[src/rtl/video_address_gen.sv]
// video_address_gen
// -----------------------------------------------------------------------------
// Display-memory address generator for the MC6847X core. Sits behind
// FrameTiming and turns its sync strobes plus the per-byte preload strobe into
// the 13-bit display address. Each memory row is refetched for a mode-dependent
// number of scanlines: alpha x12, graphics x3/x2/x1. A row is 16 or 32 bytes.
//
// Ports:
//   clk        video clock (shared with FrameTiming)
//   rst        synchronous reset, active-high
//   fsn        frame sync, active-low; falling edge restarts the frame at 0
//   hsn        horizontal sync, active-low; falling edge ends a scanline
//   preload    one-cycle strobe: step to the next data byte
//   ag         1 = graphics, 0 = alpha/semigraphics
//   gm[2:0]    graphics mode 0..7
//   da         current display address
//   da0        da[0], for the top-level DA0 pin
//   row_phase  scanline index inside the current repeat group
//   row_done   one-cycle pulse when a repeat group completes
//
// Strobe semantics: preload is a single-cycle request with no back-pressure.
// It is accepted only on a cycle without an fsn/hsn falling edge and only while
// fewer than bytes_per_row bytes have been fetched on the current line; any
// other preload is dropped.
// -----------------------------------------------------------------------------
module video_address_gen #(
  parameter int ADDR_W       = 13,
  parameter int ALPHA_REPEAT = 12
) (
  input  logic              clk,
  input  logic              rst,
  input  logic              fsn,
  input  logic              hsn,
  input  logic              preload,
  input  logic              ag,
  input  logic [2:0]        gm,
  output logic [ADDR_W-1:0] da,
  output logic              da0,
  output logic [3:0]        row_phase,
  output logic              row_done
);

  localparam logic [ADDR_W-1:0] ADDR_ONE  = {{(ADDR_W-1){1'b0}}, 1'b1};
  localparam logic [3:0]        ALPHA_REP = 4'(ALPHA_REPEAT);

  logic              hsn_q;
  logic              fsn_q;
  logic [ADDR_W-1:0] row_base;
  logic [5:0]        byte_cnt;
  logic [3:0]        rep_q;
  logic [5:0]        bytes_q;

  logic              fsn_fall;
  logic              hsn_fall;
  logic [3:0]        mode_rep;
  logic [5:0]        mode_bytes;

  assign fsn_fall = fsn_q & ~fsn;
  assign hsn_fall = hsn_q & ~hsn;
  assign da0      = da[0];

  // Mode decode from the live ag/gm pins; only sampled into rep_q/bytes_q on
  // sync edges so a mid-line mode change waits for the next line.
  always_comb begin
    mode_rep   = ALPHA_REP;
    mode_bytes = 6'd32;
    if (ag) begin
      case (gm)
        3'd0:    begin mode_rep = 4'd3; mode_bytes = 6'd16; end
        3'd1:    begin mode_rep = 4'd3; mode_bytes = 6'd16; end
        3'd2:    begin mode_rep = 4'd3; mode_bytes = 6'd32; end
        3'd3:    begin mode_rep = 4'd2; mode_bytes = 6'd16; end
        3'd4:    begin mode_rep = 4'd2; mode_bytes = 6'd32; end
        3'd5:    begin mode_rep = 4'd1; mode_bytes = 6'd16; end
        default: begin mode_rep = 4'd1; mode_bytes = 6'd32; end
      endcase
    end
  end

  always_ff @(posedge clk) begin
    if (rst) begin
      hsn_q     <= 1'b1;
      fsn_q     <= 1'b1;
      da        <= '0;
      row_base  <= '0;
      byte_cnt  <= '0;
      row_phase <= '0;
      row_done  <= 1'b0;
      rep_q     <= ALPHA_REP;
      bytes_q   <= 6'd32;
    end else begin
      hsn_q    <= hsn;
      fsn_q    <= fsn;
      row_done <= 1'b0;

      if (fsn_fall) begin
        da        <= '0;
        row_base  <= '0;
        byte_cnt  <= '0;
        row_phase <= '0;
        rep_q     <= mode_rep;
        bytes_q   <= mode_bytes;
      end else if (hsn_fall) begin
        byte_cnt <= '0;
        rep_q    <= mode_rep;
        bytes_q  <= mode_bytes;
        // A line with no fetches is blanking and does not count as a repeat.
        if (byte_cnt != 6'd0) begin
          // ">=" rather than "==" so that switching to a shorter repeat while
          // row_phase is already past it still closes the group.
          if (row_phase >= (rep_q - 4'd1)) begin
            row_phase <= '0;
            row_base  <= da;
            row_done  <= 1'b1;
          end else begin
            row_phase <= row_phase + 4'd1;
            da        <= row_base;
          end
        end
      end else if (preload && (byte_cnt < bytes_q)) begin
        da       <= da + ADDR_ONE;
        byte_cnt <= byte_cnt + 6'd1;
      end
    end
  end

endmodule

[config.mk]
export PLATFORM = ihp-sg13g2
export DESIGN_NAME = video_address_gen
export DESIGN_NICKNAME = d
export VERILOG_FILES = /design/src/rtl/video_address_gen.sv
export SDC_FILE = /design/constraint.sdc
export NUM_CORES = 1
export LEC_CHECK = 0
export BUFFER_PORTS_ARGS = -buffer_cell sg13g2_buf_2
export CAP_MARGIN = 20
export CORE_MARGIN = 22
export CORE_UTILIZATION = 45
export CTS_BUF_LIST = sg13g2_buf_16
export DETAILED_ROUTE_END_ITERATION = 12
export PLACE_DENSITY = 0.73
export SLEW_MARGIN = 10
export SYNTH_ARGS = -nofsm -noshare
export SYNTH_HDL_FRONTEND = slang
export SYNTH_SLANG_ARGS = --single-unit
export TNS_END_PERCENT = 10
[constraint.sdc]
create_clock -name clk -period 3.6 [get_ports clk]
set_input_delay 0.72 -clock clk [delete_from_list [all_inputs] [get_ports clk]]
set_output_delay 0.72 -clock clk [all_outputs]
set_load 0.01 [all_outputs]
==> metrics.txt, run 1 <==
# TYPE chip_impl_metric gauge
chip_impl_metric{name="avgViaCountPerCell",unit=""} 5.858
chip_impl_metric{name="final_antenna_net_count",unit=""} 0
chip_impl_metric{name="floorplan.die.width",unit="um"} 146.9
chip_impl_metric{name="io_pins",unit=""} 28
chip_impl_metric{name="die_h",unit="um"} 146.9
chip_impl_metric{name="taps",unit=""} 0
chip_impl_metric{name="final_layout_size_suffix_gt1_share",unit="%"} 17.05
chip_impl_metric{name="globalplace.congestion",unit=""} 0.4925
chip_impl_metric{name="syn_to_final_growth",unit="%"} 18.36
chip_impl_metric{name="share_of_yosys_cell_area_claimed_by_the_top_area_cell_type",unit="%"} 45.24
chip_impl_metric{name="fin_area",unit="mm2"} 0.005639
chip_impl_metric{name="regArea",unit="mm2"} 0.002156
chip_impl_metric{name="critical_path.max_fanout",unit=""} 8
chip_impl_metric{name="max-clock-path-buffers",unit=""} 2
chip_impl_metric{name="first_global_vias",unit=""} 2268
chip_impl_metric{name="wl_metal2",unit="um"} 4959
chip_impl_metric{name="report.final.slew_viol_count",unit=""} 0
chip_impl_info{name="unrepaired_setup_endpoints_after_global_routing",value="no"} 1
chip_impl_info{name="yosys-top-cells-area",value="sg13g2_dfrbpq_1 (45%), sg13g2_nand2_1 (5.3%), sg13g2_a21oi_1 (5.0%), sg13g2_o21ai_1 (4.4%), sg13g2_nor2_1 (4.1%)"} 1
chip_impl_metric{name="io_buffer_count",unit=""} 27
chip_impl_metric{name="h-tree-depth",unit=""} 3
chip_impl_metric{name="multi_input_comb_area",unit="mm2"} 0.002281
chip_impl_metric{name="vdd_drop_max",unit="mV"} 2.386
chip_impl_metric{name="p_comb_share",unit="%"} 5.4
chip_impl_metric{name="total_net_switching_power",unit="mW"} 0.2096
chip_impl_metric{name="effective_utilization_at_floorplan",unit="%"} 45.45
chip_impl_metric{name="floorplan.core_area",unit="mm2"} 0.01048
chip_impl_metric{name="worstPathRequired",unit="ns"} 3.64
chip_impl_metric{name="ys_seq_area_share",unit="%"} 45.24
chip_impl_metric{name="power_report.internal_total",unit="mW"} 1.059
chip_impl_metric{name="setup_tns",unit="ns"} 0
chip_impl_metric{name="post_layout_nonfiller_instances",unit=""} 387
chip_impl_metric{name="synth_register_bits",unit=""} 44
chip_impl_info{name="synthMostInstantiatedCell",value="sg13g2_dfrbpq_1"} 1
chip_impl_metric{name="cts.sinks",unit=""} 44
chip_impl_info{name="tritoncts_clock_tree",value="built"} 1
chip_impl_metric{name="cts_resized",unit=""} 0
chip_impl_metric{name="finalWirelength",unit="um"} 8811
chip_impl_metric{name="grt_use_total",unit="%"} 5.843
chip_impl_info{name="hold_class",value="reg2reg"} 1
chip_impl_info{name="worst_setup_path_category",value="in2reg"} 1
chip_impl_metric{name="postSynthAreaPerCell",unit="um2"} 15.78
chip_impl_metric{name="drt_pass1_iterations",unit=""} 4
chip_impl_info{name="critPathLaunchType",value="primary input"} 1
chip_impl_metric{name="delay_of_the_slowest_cell_on_the_worst_path",unit="ns"} 0.24
chip_impl_metric{name="synth_cell_types",unit=""} 40
chip_impl_metric{name="clk_latency",unit="ns"} 0.16
chip_impl_info{name="clock_tree.root_cell",value="sg13g2_buf_16"} 1
chip_impl_metric{name="design.die.area",unit="mm2"} 0.02158
chip_impl_info{name="outcome",value="finished clean"} 1
chip_impl_info{name="synth_area_leader_cell",value="sg13g2_dfrbpq_1"} 1
chip_impl_metric{name="final_net_count",unit=""} 394
chip_impl_metric{name="num_vias",unit=""} 2267
chip_impl_metric{name="largest_net_degree_at_the_start_of_global_routing",unit=""} 9
chip_impl_metric{name="drt_first_iter_violations",unit=""} 142
chip_impl_metric{name="seq_power_share",unit="%"} 53.3
chip_impl_metric{name="drv_fanout",unit=""} 0
chip_impl_metric{name="antenna_cells",unit=""} 0
chip_impl_metric{name="row_count",unit=""} 27
chip_impl_metric{name="synthesis.area",unit="mm2"} 0.004765
chip_impl_metric{name="metal3RoutedLength",unit="um"} 3690
chip_impl_metric{name="dpl_cell_area",unit="mm2"} 0.005209
chip_impl_metric{name="finalHoldViolCount",unit=""} 0
chip_impl_metric{name="grt_antenna_before_repair",unit=""} 0
chip_impl_metric{name="worstHoldPathCells",unit=""} 2
chip_impl_metric{name="layout_worst_path_cycle_share",unit="%"} 53.73
chip_impl_metric{name="switching_share",unit="%"} 16.51
chip_impl_metric{name="gr-total-overflow",unit=""} 0
chip_impl_metric{name="route.detailed.wl_per_inst",unit="um"} 22.77
chip_impl_metric{name="worst_clock_skew",unit="ns"} 0.005532
chip_impl_info{name="most_used_cell_cp",value="sg13g2_buf_1"} 1
chip_impl_metric{name="tightest_slew",unit="ns"} 0.3318
chip_impl_metric{name="total_cts_buffers",unit=""} 9
chip_impl_metric{name="detailed_place_hpwl",unit="um"} 6827
chip_impl_metric{name="final_period_minus_worst_setup_slack",unit="ns"} 1.934
chip_impl_info{name="worstSetupEndpointType",value="flip-flop"} 1
chip_impl_metric{name="reg2reg_depth",unit=""} 9
chip_impl_metric{name="arrival_time_reported_for_the_critical_path_endpoint",unit="ns"} 1.97
chip_impl_metric{name="placed_cells_incl_taps",unit=""} 374
chip_impl_metric{name="grt_pass1_wl",unit="um"} 14230
chip_impl_metric{name="fin_total_pwr",unit="mW"} 1.269
chip_impl_metric{name="achievable-frequency",unit="MHz"} 517.0
chip_impl_metric{name="setup_viol_count_final",unit=""} 0
chip_impl_info{name="crit_chain",value="buf_2, nor2b_2, nand2_2, buf_1, or3_1, buf_1, buf_1, nor2_1, nor4_2"} 1
chip_impl_metric{name="netlist_instances",unit=""} 302
chip_impl_metric{name="fillCellCount",unit=""} 611
chip_impl_info{name="ys_top_cells_by_count",value="sg13g2_dfrbpq_1 (44), sg13g2_nand2_1 (35), sg13g2_nor2_1 (27), sg13g2_a21oi_1 (26), sg13g2_o21ai_1 (23)"} 1
chip_impl_info{name="critical_path.startpoint",value="hsn"} 1
chip_impl_metric{name="postCtsSetupRepairBufs",unit=""} 0
chip_impl_metric{name="power_leakage",unit="nW"} 325.8
chip_impl_metric{name="max_cap_violations",unit=""} 0
chip_impl_info{name="critical-path-slowest-cell",value="sg13g2_or3_1"} 1
chip_impl_info{name="yosys_most_used_dff",value="sg13g2_dfrbpq_1"} 1
chip_impl_metric{name="detail_route.drc_violations",unit=""} 0
chip_impl_info{name="hold_path_startpoint",value="row_base[8]"} 1
chip_impl_metric{name="power.density",unit="mW/mm2"} 225.1
chip_impl_metric{name="metal4RoutedLength",unit="um"} 161
chip_impl_metric{name="max-slew-margin-rel",unit="%"} 86.77
chip_impl_metric{name="ys_warn_count",unit=""} 1
chip_impl_metric{name="hold_slack",unit="ns"} 0.3016
chip_impl_metric{name="clkTransAtPathRegs",unit="ns"} 0.02
chip_impl_metric{name="clock_power_share",unit="%"} 41.2
chip_impl_metric{name="post_cts_hold_buffer_count",unit=""} 0
chip_impl_info{name="regToRegStartpoint",value="byte_cnt[0]"} 1
## registers in the layout, summed over array words and instances, names as in the netlist
register   count
bytes_q        2
fsn_q          1
da            13
rep_q          3
hsn_q          1
byte_cnt       6
row_done       1
row_base      13
row_phase      4
## worst paths after layout
| path | end | slack [ns] |
|---|---|---|
| worst max-delay path | da[10] | 1.67 |
| worst min-delay path | row_base[8] | 0.30 |
| worst max register to register | da[10] | 1.82 |
| worst min register to register | row_base[8] | 0.30 |
## layout make-up
cell class | instances | share of cell area [%]
Tie cell | 44 | 5.663
Sequential cell | 44 | 38.22
Timing Repair Buffer | 43 | 6.403
Inverter | 17 | 1.641
Clock inverter | 4 | 0.3861
Clock buffer | 9 | 7.239
Multi-Input combinational cell | 226 | 40.44
## logic make-up after synthesis
group	Yosys count	synth area share (%)
muxes	2	0.7997
xor gates and xnor gates	5	1.523
buffers and inverters	31	6.740
DFF	44	45.24
AOI/OAI and AO/OA	78	17.71
other	1	0.1523
and+or+nand+nor	141	27.84
## metrics by stage
step,utilization (%),setup slack (ns)
after floorplan,-,1.986
after global placement,49.69,1.572
after detailed placement,49.69,1.509
after CTS,53.79,1.682
after global routing,53.79,1.599
final,53.79,1.666
## per-layer routing
metal / vias up / track usage [%] / share of wire [%]
Metal1: 1222 / - / -
Metal2: 1005 / 15.68 / 56
Metal3: 40 / 8.575 / 42
Metal4: 0 / 0 / 1.8
Metal5: - / 0 / 0
## critical path: cells and delay by family
| family | cells | cell delay [ns] |
|---|---|---|
| and+or+nand+nor | 5 | 0.66 |
| buffers and inverters | 4 | 0.58 |
## cell usage in the layout (no fill, tap or decap), types with 4 or more instances in the layout
cell type,instances
sg13g2_or2_1,5
sg13g2_a21o_1,6
sg13g2_buf_1,16
sg13g2_buf_16,9
sg13g2_a221oi_1,9
sg13g2_dfrbpq_1,44
sg13g2_nor2_1,27
sg13g2_inv_1,21
sg13g2_nand2_2,10
sg13g2_nor3_1,7
sg13g2_a21oi_1,26
sg13g2_a21oi_2,11
sg13g2_o21ai_1,23
sg13g2_nand2_1,35
sg13g2_and2_1,4
sg13g2_nand3_1,9
sg13g2_buf_2,27
sg13g2_and4_1,4
sg13g2_nand4_1,11
sg13g2_tiehi,44
sg13g2_nand2b_1,8
## power groups by stage
stage / logic (mW) / registers, mW / clock network [mW]
2_1_floorplan: 0.0494 / 0.680 / 0
3_3_place_gp: 0.0659 / 0.682 / 0
3_5_place_dp: 0.0675 / 0.682 / 0
4_1_cts: 0.0681 / 0.677 / 0.530
5_1_grt: 0.0773 / 0.678 / 0.550
6_report: 0.0689 / 0.677 / 0.523
No activity file was read; power rests on OpenSTA's default activity.
==> run 2: changes to the inputs <==
Clock period 3.6 ns to 1.8 ns, I/O delays scaled along.
==> run 2 against run 1 <==
  * Non-clock buffer count increased by 2
  * Total power increased by 100%
  * Utilization increased by 0.17 points
  * Register-to-register slack got worse by 1.6 ns
  * Wire length decreased by 0.81%
  * Worst setup slack got worse by 1.5 ns
  * Critical endpoint is now row_base[8]
  * Global-route usage about the same
  * Clock skew decreased by 0.00052 ns
  * Die area unchanged
==> metrics.txt, run 2 (synthesized netlist as in run 1, its figures left out) <==
# TYPE chip_impl_metric gauge
chip_impl_metric{name="cts_resized",unit=""} 0
chip_impl_metric{name="drt_first_iter_violations",unit=""} 134
chip_impl_metric{name="antenna_cells",unit=""} 0
chip_impl_metric{name="max-clock-path-buffers",unit=""} 2
chip_impl_metric{name="fin_total_pwr",unit="mW"} 2.532
chip_impl_metric{name="route.detailed.wl_per_inst",unit="um"} 22.47
chip_impl_metric{name="postCtsSetupRepairBufs",unit=""} 0
chip_impl_info{name="critical-path-slowest-cell",value="sg13g2_a221oi_1"} 1
chip_impl_metric{name="worstPathRequired",unit="ns"} 1.83
chip_impl_metric{name="finalHoldViolCount",unit=""} 0
chip_impl_info{name="unrepaired_setup_endpoints_after_global_routing",value="no"} 1
chip_impl_metric{name="final_antenna_net_count",unit=""} 0
chip_impl_metric{name="row_count",unit=""} 27
chip_impl_metric{name="io_buffer_count",unit=""} 27
chip_impl_metric{name="setup_tns",unit="ns"} 0
chip_impl_metric{name="achievable-frequency",unit="MHz"} 616.4
chip_impl_metric{name="drt_pass1_iterations",unit=""} 4
chip_impl_metric{name="power.density",unit="mW/mm2"} 447.6
chip_impl_metric{name="regArea",unit="mm2"} 0.002156
chip_impl_metric{name="metal3RoutedLength",unit="um"} 3728
chip_impl_metric{name="final_core_util",unit="%"} 53.96
chip_impl_metric{name="cts.sinks",unit=""} 44
chip_impl_metric{name="reg2reg_depth",unit=""} 7
chip_impl_metric{name="layout_worst_path_cycle_share",unit="%"} 90.12
chip_impl_info{name="clock_tree.root_cell",value="sg13g2_buf_16"} 1
chip_impl_metric{name="effective_utilization_at_floorplan",unit="%"} 45.45
chip_impl_metric{name="detail_route.drc_violations",unit=""} 0
chip_impl_metric{name="grt_use_total",unit="%"} 5.862
chip_impl_metric{name="critical_path.max_fanout",unit=""} 7
chip_impl_metric{name="delay_of_the_slowest_cell_on_the_worst_path",unit="ns"} 0.36
chip_impl_info{name="regToRegStartpoint",value="rep_q[0]"} 1
chip_impl_info{name="hold_class",value="reg2reg"} 1
chip_impl_metric{name="multi_input_comb_area",unit="mm2"} 0.002281
chip_impl_metric{name="first_global_vias",unit=""} 2338
chip_impl_metric{name="wl_metal2",unit="um"} 4696
chip_impl_metric{name="grt_antenna_before_repair",unit=""} 0
chip_impl_info{name="critical_path.startpoint",value="rep_q[0]"} 1
chip_impl_metric{name="avgViaCountPerCell",unit=""} 5.877
chip_impl_metric{name="post_cts_hold_buffer_count",unit=""} 0
chip_impl_metric{name="report.final.slew_viol_count",unit=""} 0
chip_impl_metric{name="max_cap_violations",unit=""} 0
chip_impl_info{name="reg.largest.list",value="da: 13 flops, row_base: 13 flops, byte_cnt: 6 flops"} 1
chip_impl_metric{name="max-slew-margin-rel",unit="%"} 82.17
chip_impl_info{name="hold_path_startpoint",value="row_base[3]"} 1
chip_impl_info{name="worst_setup_path_category",value="reg2reg"} 1
chip_impl_metric{name="detailed_place_hpwl",unit="um"} 6727
chip_impl_metric{name="drv_fanout",unit=""} 0
chip_impl_metric{name="power_leakage",unit="nW"} 325.7
chip_impl_metric{name="h-tree-depth",unit=""} 3
chip_impl_metric{name="metal4RoutedLength",unit="um"} 316
chip_impl_metric{name="floorplan.die.width",unit="um"} 146.9
chip_impl_metric{name="arrival_time_reported_for_the_critical_path_endpoint",unit="ns"} 1.66
chip_impl_metric{name="fillCellCount",unit=""} 614
chip_impl_info{name="worstSetupEndpointType",value="flip-flop"} 1
chip_impl_metric{name="worst_clock_skew",unit="ns"} 0.005012
chip_impl_metric{name="io_pins",unit=""} 28
chip_impl_metric{name="taps",unit=""} 0
chip_impl_metric{name="largest_net_degree_at_the_start_of_global_routing",unit=""} 9
chip_impl_metric{name="num_vias",unit=""} 2286
chip_impl_metric{name="worstHoldPathCells",unit=""} 2
chip_impl_metric{name="design.die.area",unit="mm2"} 0.02158
chip_impl_metric{name="clk_latency",unit="ns"} 0.16
chip_impl_metric{name="grt_pass1_wl",unit="um"} 14240
chip_impl_metric{name="setup_viol_count_final",unit=""} 0
chip_impl_metric{name="syn_to_final_growth",unit="%"} 18.74
chip_impl_metric{name="final_net_count",unit=""} 396
chip_impl_info{name="crit_chain",value="nand2b_1, nand4_1, a221oi_1, or3_1, buf_1, nand2_2, a21oi_2"} 1
chip_impl_metric{name="globalplace.congestion",unit=""} 0.4927
chip_impl_metric{name="tightest_slew",unit="ns"} 0.4471
chip_impl_info{name="most-common-layout-cells",value="sg13g2_dfrbpq_1 (44), sg13g2_tiehi (44), sg13g2_nand2_1 (35), sg13g2_buf_2 (29), sg13g2_nor2_1 (27)"} 1
chip_impl_metric{name="clkTransAtPathRegs",unit="ns"} 0.02
chip_impl_metric{name="floorplan.core_area",unit="mm2"} 0.01048
chip_impl_info{name="critPathLaunchType",value="flip-flop"} 1
chip_impl_info{name="tritoncts_clock_tree",value="built"} 1
chip_impl_info{name="outcome",value="finished clean"} 1
chip_impl_metric{name="gr-total-overflow",unit=""} 0
chip_impl_metric{name="die_h",unit="um"} 146.9
chip_impl_metric{name="vdd_drop_max",unit="mV"} 8.087
chip_impl_metric{name="fin_area",unit="mm2"} 0.005657
chip_impl_metric{name="finalWirelength",unit="um"} 8740
chip_impl_metric{name="final_period_minus_worst_setup_slack",unit="ns"} 1.622
chip_impl_metric{name="final_layout_size_suffix_gt1_share",unit="%"} 17.48
chip_impl_metric{name="total_cts_buffers",unit=""} 9
chip_impl_metric{name="dpl_cell_area",unit="mm2"} 0.005227
-- run 2: changes by cell type in the layout (fill, tap and decap cells not counted), sizes merged --
cell  delta
buf      +2
-- run 2: final cells by class --
| cell class | count | share of cell area [%] |
|---|---|---|
| multi-input combinational | 226 | 40.31 |
| sequential | 44 | 38.10 |
| clock buffer | 9 | 7.216 |
| timing repair buffer | 45 | 6.703 |
| tie | 44 | 5.645 |
| inverter | 17 | 1.636 |
| clock inverter | 4 | 0.3849 |
-- run 2: per-layer routing --
metal	share of wire [%]	track usage, %
Metal5	0	0
Metal4	3.6	0.06505
Metal3	43	8.966
Metal2	54	15.18
-- run 2: stage by stage --
step / hold slack [ns] / setup slack (ns) / instances
after floorplan: 0.2757 / 0.5455 / 345
after detailed placement: 0.2943 / 0.2395 / 376
after global routing: 0.3067 / 0.1051 / 389
after CTS: 0.3006 / 0.2149 / 389
final: 0.2990 / 0.1778 / 389
after global placement: 0.2912 / 0.2675 / 376
-- run 2: power by group --
part           total, mW  switching (mW)  internal (mW)
combinational      0.139          0.0925         0.0462
clock               1.04           0.307          0.732
sequential          1.35          0.0130           1.34
-- run 2: worst paths after layout --
kind / to / slack (ns)
setup / recovery: row_base[8] / 0.18
hold / removal: row_base[3] / 0.30
setup reg to reg: row_base[8] / 0.18
hold reg to reg: row_base[3] / 0.30
-- run 2: worst max-delay path: cells and delay by family (launching register included) --
kind            cells  cell delay [ns]
compound gates      2             0.43
buf+inv             1             0.22
flops               1             0.19
simple gates        4             0.64
==> run 3: changes to the inputs <==
Settings changed: CTS_BUF_LIST sg13g2_buf_16 to not set.
==> run 3 against run 2 <==
  * Die area unchanged
  * Global-route usage decreased by 0.061 points
  * Utilization decreased by 2.6 points
  * Flip-flop and latch count unchanged
  * Wire length decreased by 0.82%
  * Critical endpoint unchanged
==> metrics.txt, run 3 (synthesized netlist as in run 1, its figures left out) <==
# TYPE chip_impl_metric gauge
chip_impl_metric{name="finalHoldViolCount",unit=""} 0
chip_impl_metric{name="critical_path.max_fanout",unit=""} 7
chip_impl_metric{name="total_cts_buffers",unit=""} 9
chip_impl_metric{name="final_antenna_net_count",unit=""} 0
chip_impl_metric{name="postCtsSetupRepairBufs",unit=""} 0
chip_impl_info{name="critical_path.startpoint",value="rep_q[0]"} 1
chip_impl_metric{name="clk_latency",unit="ns"} 0.23
chip_impl_metric{name="globalplace.congestion",unit=""} 0.4927
chip_impl_info{name="hold_class",value="reg2reg"} 1
chip_impl_info{name="most-common-layout-cells",value="sg13g2_dfrbpq_1 (44), sg13g2_tiehi (44), sg13g2_nand2_1 (35), sg13g2_buf_2 (29), sg13g2_nor2_1 (27)"} 1
chip_impl_metric{name="drt_pass1_iterations",unit=""} 4
chip_impl_metric{name="cts.sinks",unit=""} 44
chip_impl_metric{name="worstPathRequired",unit="ns"} 1.91
chip_impl_metric{name="largest_net_degree_at_the_start_of_global_routing",unit=""} 9
chip_impl_metric{name="power.density",unit="mW/mm2"} 353.0
chip_impl_metric{name="setup_tns",unit="ns"} 0
chip_impl_info{name="hold_path_startpoint",value="row_base[7]"} 1
chip_impl_metric{name="placed_cells_incl_taps",unit=""} 376
chip_impl_info{name="regToRegStartpoint",value="rep_q[0]"} 1
chip_impl_metric{name="arrival_time_reported_for_the_critical_path_endpoint",unit="ns"} 1.72
chip_impl_info{name="tritoncts_clock_tree",value="built"} 1
chip_impl_metric{name="post_cts_hold_buffer_count",unit=""} 0
chip_impl_metric{name="final_period_minus_worst_setup_slack",unit="ns"} 1.614
chip_impl_metric{name="effective_utilization_at_floorplan",unit="%"} 45.45
chip_impl_metric{name="floorplan.die.width",unit="um"} 146.9
chip_impl_metric{name="grt_antenna_before_repair",unit=""} 0
chip_impl_metric{name="grt_use_total",unit="%"} 5.801
chip_impl_metric{name="worst_setup_timing_slack_at_the_placement_stage",unit="ns"} 0.2395
chip_impl_info{name="clock_tree.root_cell",value="sg13g2_buf_4"} 1
chip_impl_metric{name="tightest_slew",unit="ns"} 0.4419
chip_impl_metric{name="io_buffer_count",unit=""} 27
chip_impl_metric{name="grt_pass1_wl",unit="um"} 14180
chip_impl_metric{name="post-route-worst-setup-slack",unit="ns"} 0.1864
chip_impl_metric{name="final_core_util",unit="%"} 51.32
chip_impl_metric{name="wl_metal2",unit="um"} 4666
chip_impl_info{name="worstSetupEndpoint",value="row_base[8]"} 1
chip_impl_metric{name="antenna_cells",unit=""} 0
chip_impl_metric{name="detailed_place_hpwl",unit="um"} 6727
chip_impl_info{name="outcome",value="finished clean"} 1
chip_impl_metric{name="delay_of_the_slowest_cell_on_the_worst_path",unit="ns"} 0.36
chip_impl_metric{name="final_layout_size_suffix_gt1_share",unit="%"} 17.48
chip_impl_metric{name="max-clock-path-buffers",unit=""} 2
chip_impl_metric{name="row_count",unit=""} 27
chip_impl_metric{name="detail_route.drc_violations",unit=""} 0
chip_impl_metric{name="post_layout_nonfiller_instances",unit=""} 389
chip_impl_info{name="worst_setup_path_category",value="reg2reg"} 1
chip_impl_metric{name="num_vias",unit=""} 2281
chip_impl_info{name="reg.largest.list",value="da: 13 flops, row_base: 13 flops, byte_cnt: 6 flops"} 1
chip_impl_metric{name="first_global_vias",unit=""} 2340
chip_impl_metric{name="setup_viol_count_final",unit=""} 0
chip_impl_metric{name="route.detailed.wl_per_inst",unit="um"} 22.28
chip_impl_metric{name="cts_resized",unit=""} 0
chip_impl_info{name="unrepaired_setup_endpoints_after_global_routing",value="no"} 1
chip_impl_metric{name="max_cap_violations",unit=""} 0
chip_impl_metric{name="fillCellCount",unit=""} 636
chip_impl_metric{name="timing.reg2reg.setup_slack",unit="ns"} 0.19
chip_impl_metric{name="drv_fanout",unit=""} 0
chip_impl_metric{name="finalWirelength",unit="um"} 8668
chip_impl_metric{name="regArea",unit="mm2"} 0.002156
chip_impl_metric{name="h-tree-depth",unit=""} 3
chip_impl_metric{name="metal3RoutedLength",unit="um"} 3700
chip_impl_metric{name="reg2reg_depth",unit=""} 7
chip_impl_metric{name="clkTransAtPathRegs",unit="ns"} 0.05
chip_impl_metric{name="hold_slack",unit="ns"} 0.3062
chip_impl_metric{name="worst_clock_skew",unit="ns"} 0.008298
chip_impl_info{name="r2r_end",value="row_base[8]"} 1
chip_impl_info{name="worstSetupEndpointType",value="flip-flop"} 1
chip_impl_info{name="crit_chain",value="nand2b_1, nand4_1, a221oi_1, or3_1, buf_1, nand2_2, a21oi_2"} 1
chip_impl_metric{name="io_pins",unit=""} 28
chip_impl_metric{name="metal4RoutedLength",unit="um"} 284
chip_impl_metric{name="floorplan.core_area",unit="mm2"} 0.01048
chip_impl_metric{name="syn_to_final_growth",unit="%"} 12.91
chip_impl_metric{name="final_net_count",unit=""} 396
chip_impl_info{name="critPathLaunchType",value="flip-flop"} 1
chip_impl_metric{name="gr-total-overflow",unit=""} 0
chip_impl_metric{name="drt_first_iter_violations",unit=""} 131
chip_impl_info{name="critical-path-slowest-cell",value="sg13g2_a221oi_1"} 1
chip_impl_metric{name="report.final.slew_viol_count",unit=""} 0
chip_impl_metric{name="taps",unit=""} 0
chip_impl_metric{name="vdd_drop_max",unit="mV"} 5.937
chip_impl_metric{name="achievable-frequency",unit="MHz"} 619.7
chip_impl_metric{name="design.die.area",unit="mm2"} 0.02158
chip_impl_metric{name="layout_worst_path_cycle_share",unit="%"} 89.65
chip_impl_metric{name="max-slew-margin-rel",unit="%"} 82.38
chip_impl_metric{name="power_leakage",unit="nW"} 333.7
chip_impl_metric{name="multi_input_comb_area",unit="mm2"} 0.002281
chip_impl_metric{name="avgViaCountPerCell",unit=""} 5.864
chip_impl_metric{name="die_h",unit="um"} 146.9
[run 3: per-stage QoR]
stage | cell area [um2] | total power, mW
after floorplan | 5077 | 1.460
after global placement | 5227 | 1.497
after detailed placement | 5227 | 1.500
after CTS | 5380 | 1.911
after global routing | 5380 | 1.967
final | 5380 | 1.899
[run 3: per-layer routing]
layer	GRT usage (%)	vias to the layer above	part of all wire, %
Metal1	-	1221	-
Metal5	0	-	0.20
Metal2	14.98	1007	54
Metal3	8.950	51	43
Metal4	0	2	3.3
[run 3: layout make-up]
cell class                      instances  share of cell area (%)
Inverter                               17                   1.720
Sequential cell                        44                   40.07
Timing Repair Buffer                   45                   7.049
Tie cell                               44                   5.936
Multi-Input combinational cell        226                   42.39
Clock buffer                            9                   2.428
Clock inverter                          4                  0.4047
[run 3: how the worst min path moves through the flow]
stage / depth (start not counted) / end
4_1_cts: 2 / fsn_q
3_3_place_gp: 2 / row_base[8]
6_report: 2 / row_base[7]
2_1_floorplan: 2 / row_base[2]
5_1_grt: 2 / fsn_q
3_5_place_dp: 2 / row_base[11]
[run 3: critical path: cells and delay by family, from the launching register on]
kind	cells	cell delay (ns)
AND/OR/NAND/NOR	4	0.63
buffers and inverters	1	0.22
flip-flops	1	0.21
AO/OA/AOI/OAI	2	0.43
[run 3: power by group]
group | switching [mW] | total, mW | internal (mW)
Combinational | 0.0927 | 0.139 | 0.0462
Clock | 0.223 | 0.414 | 0.190
Sequential | 0.0131 | 1.35 | 1.33
Total | 0.329 | 1.90 | 1.57
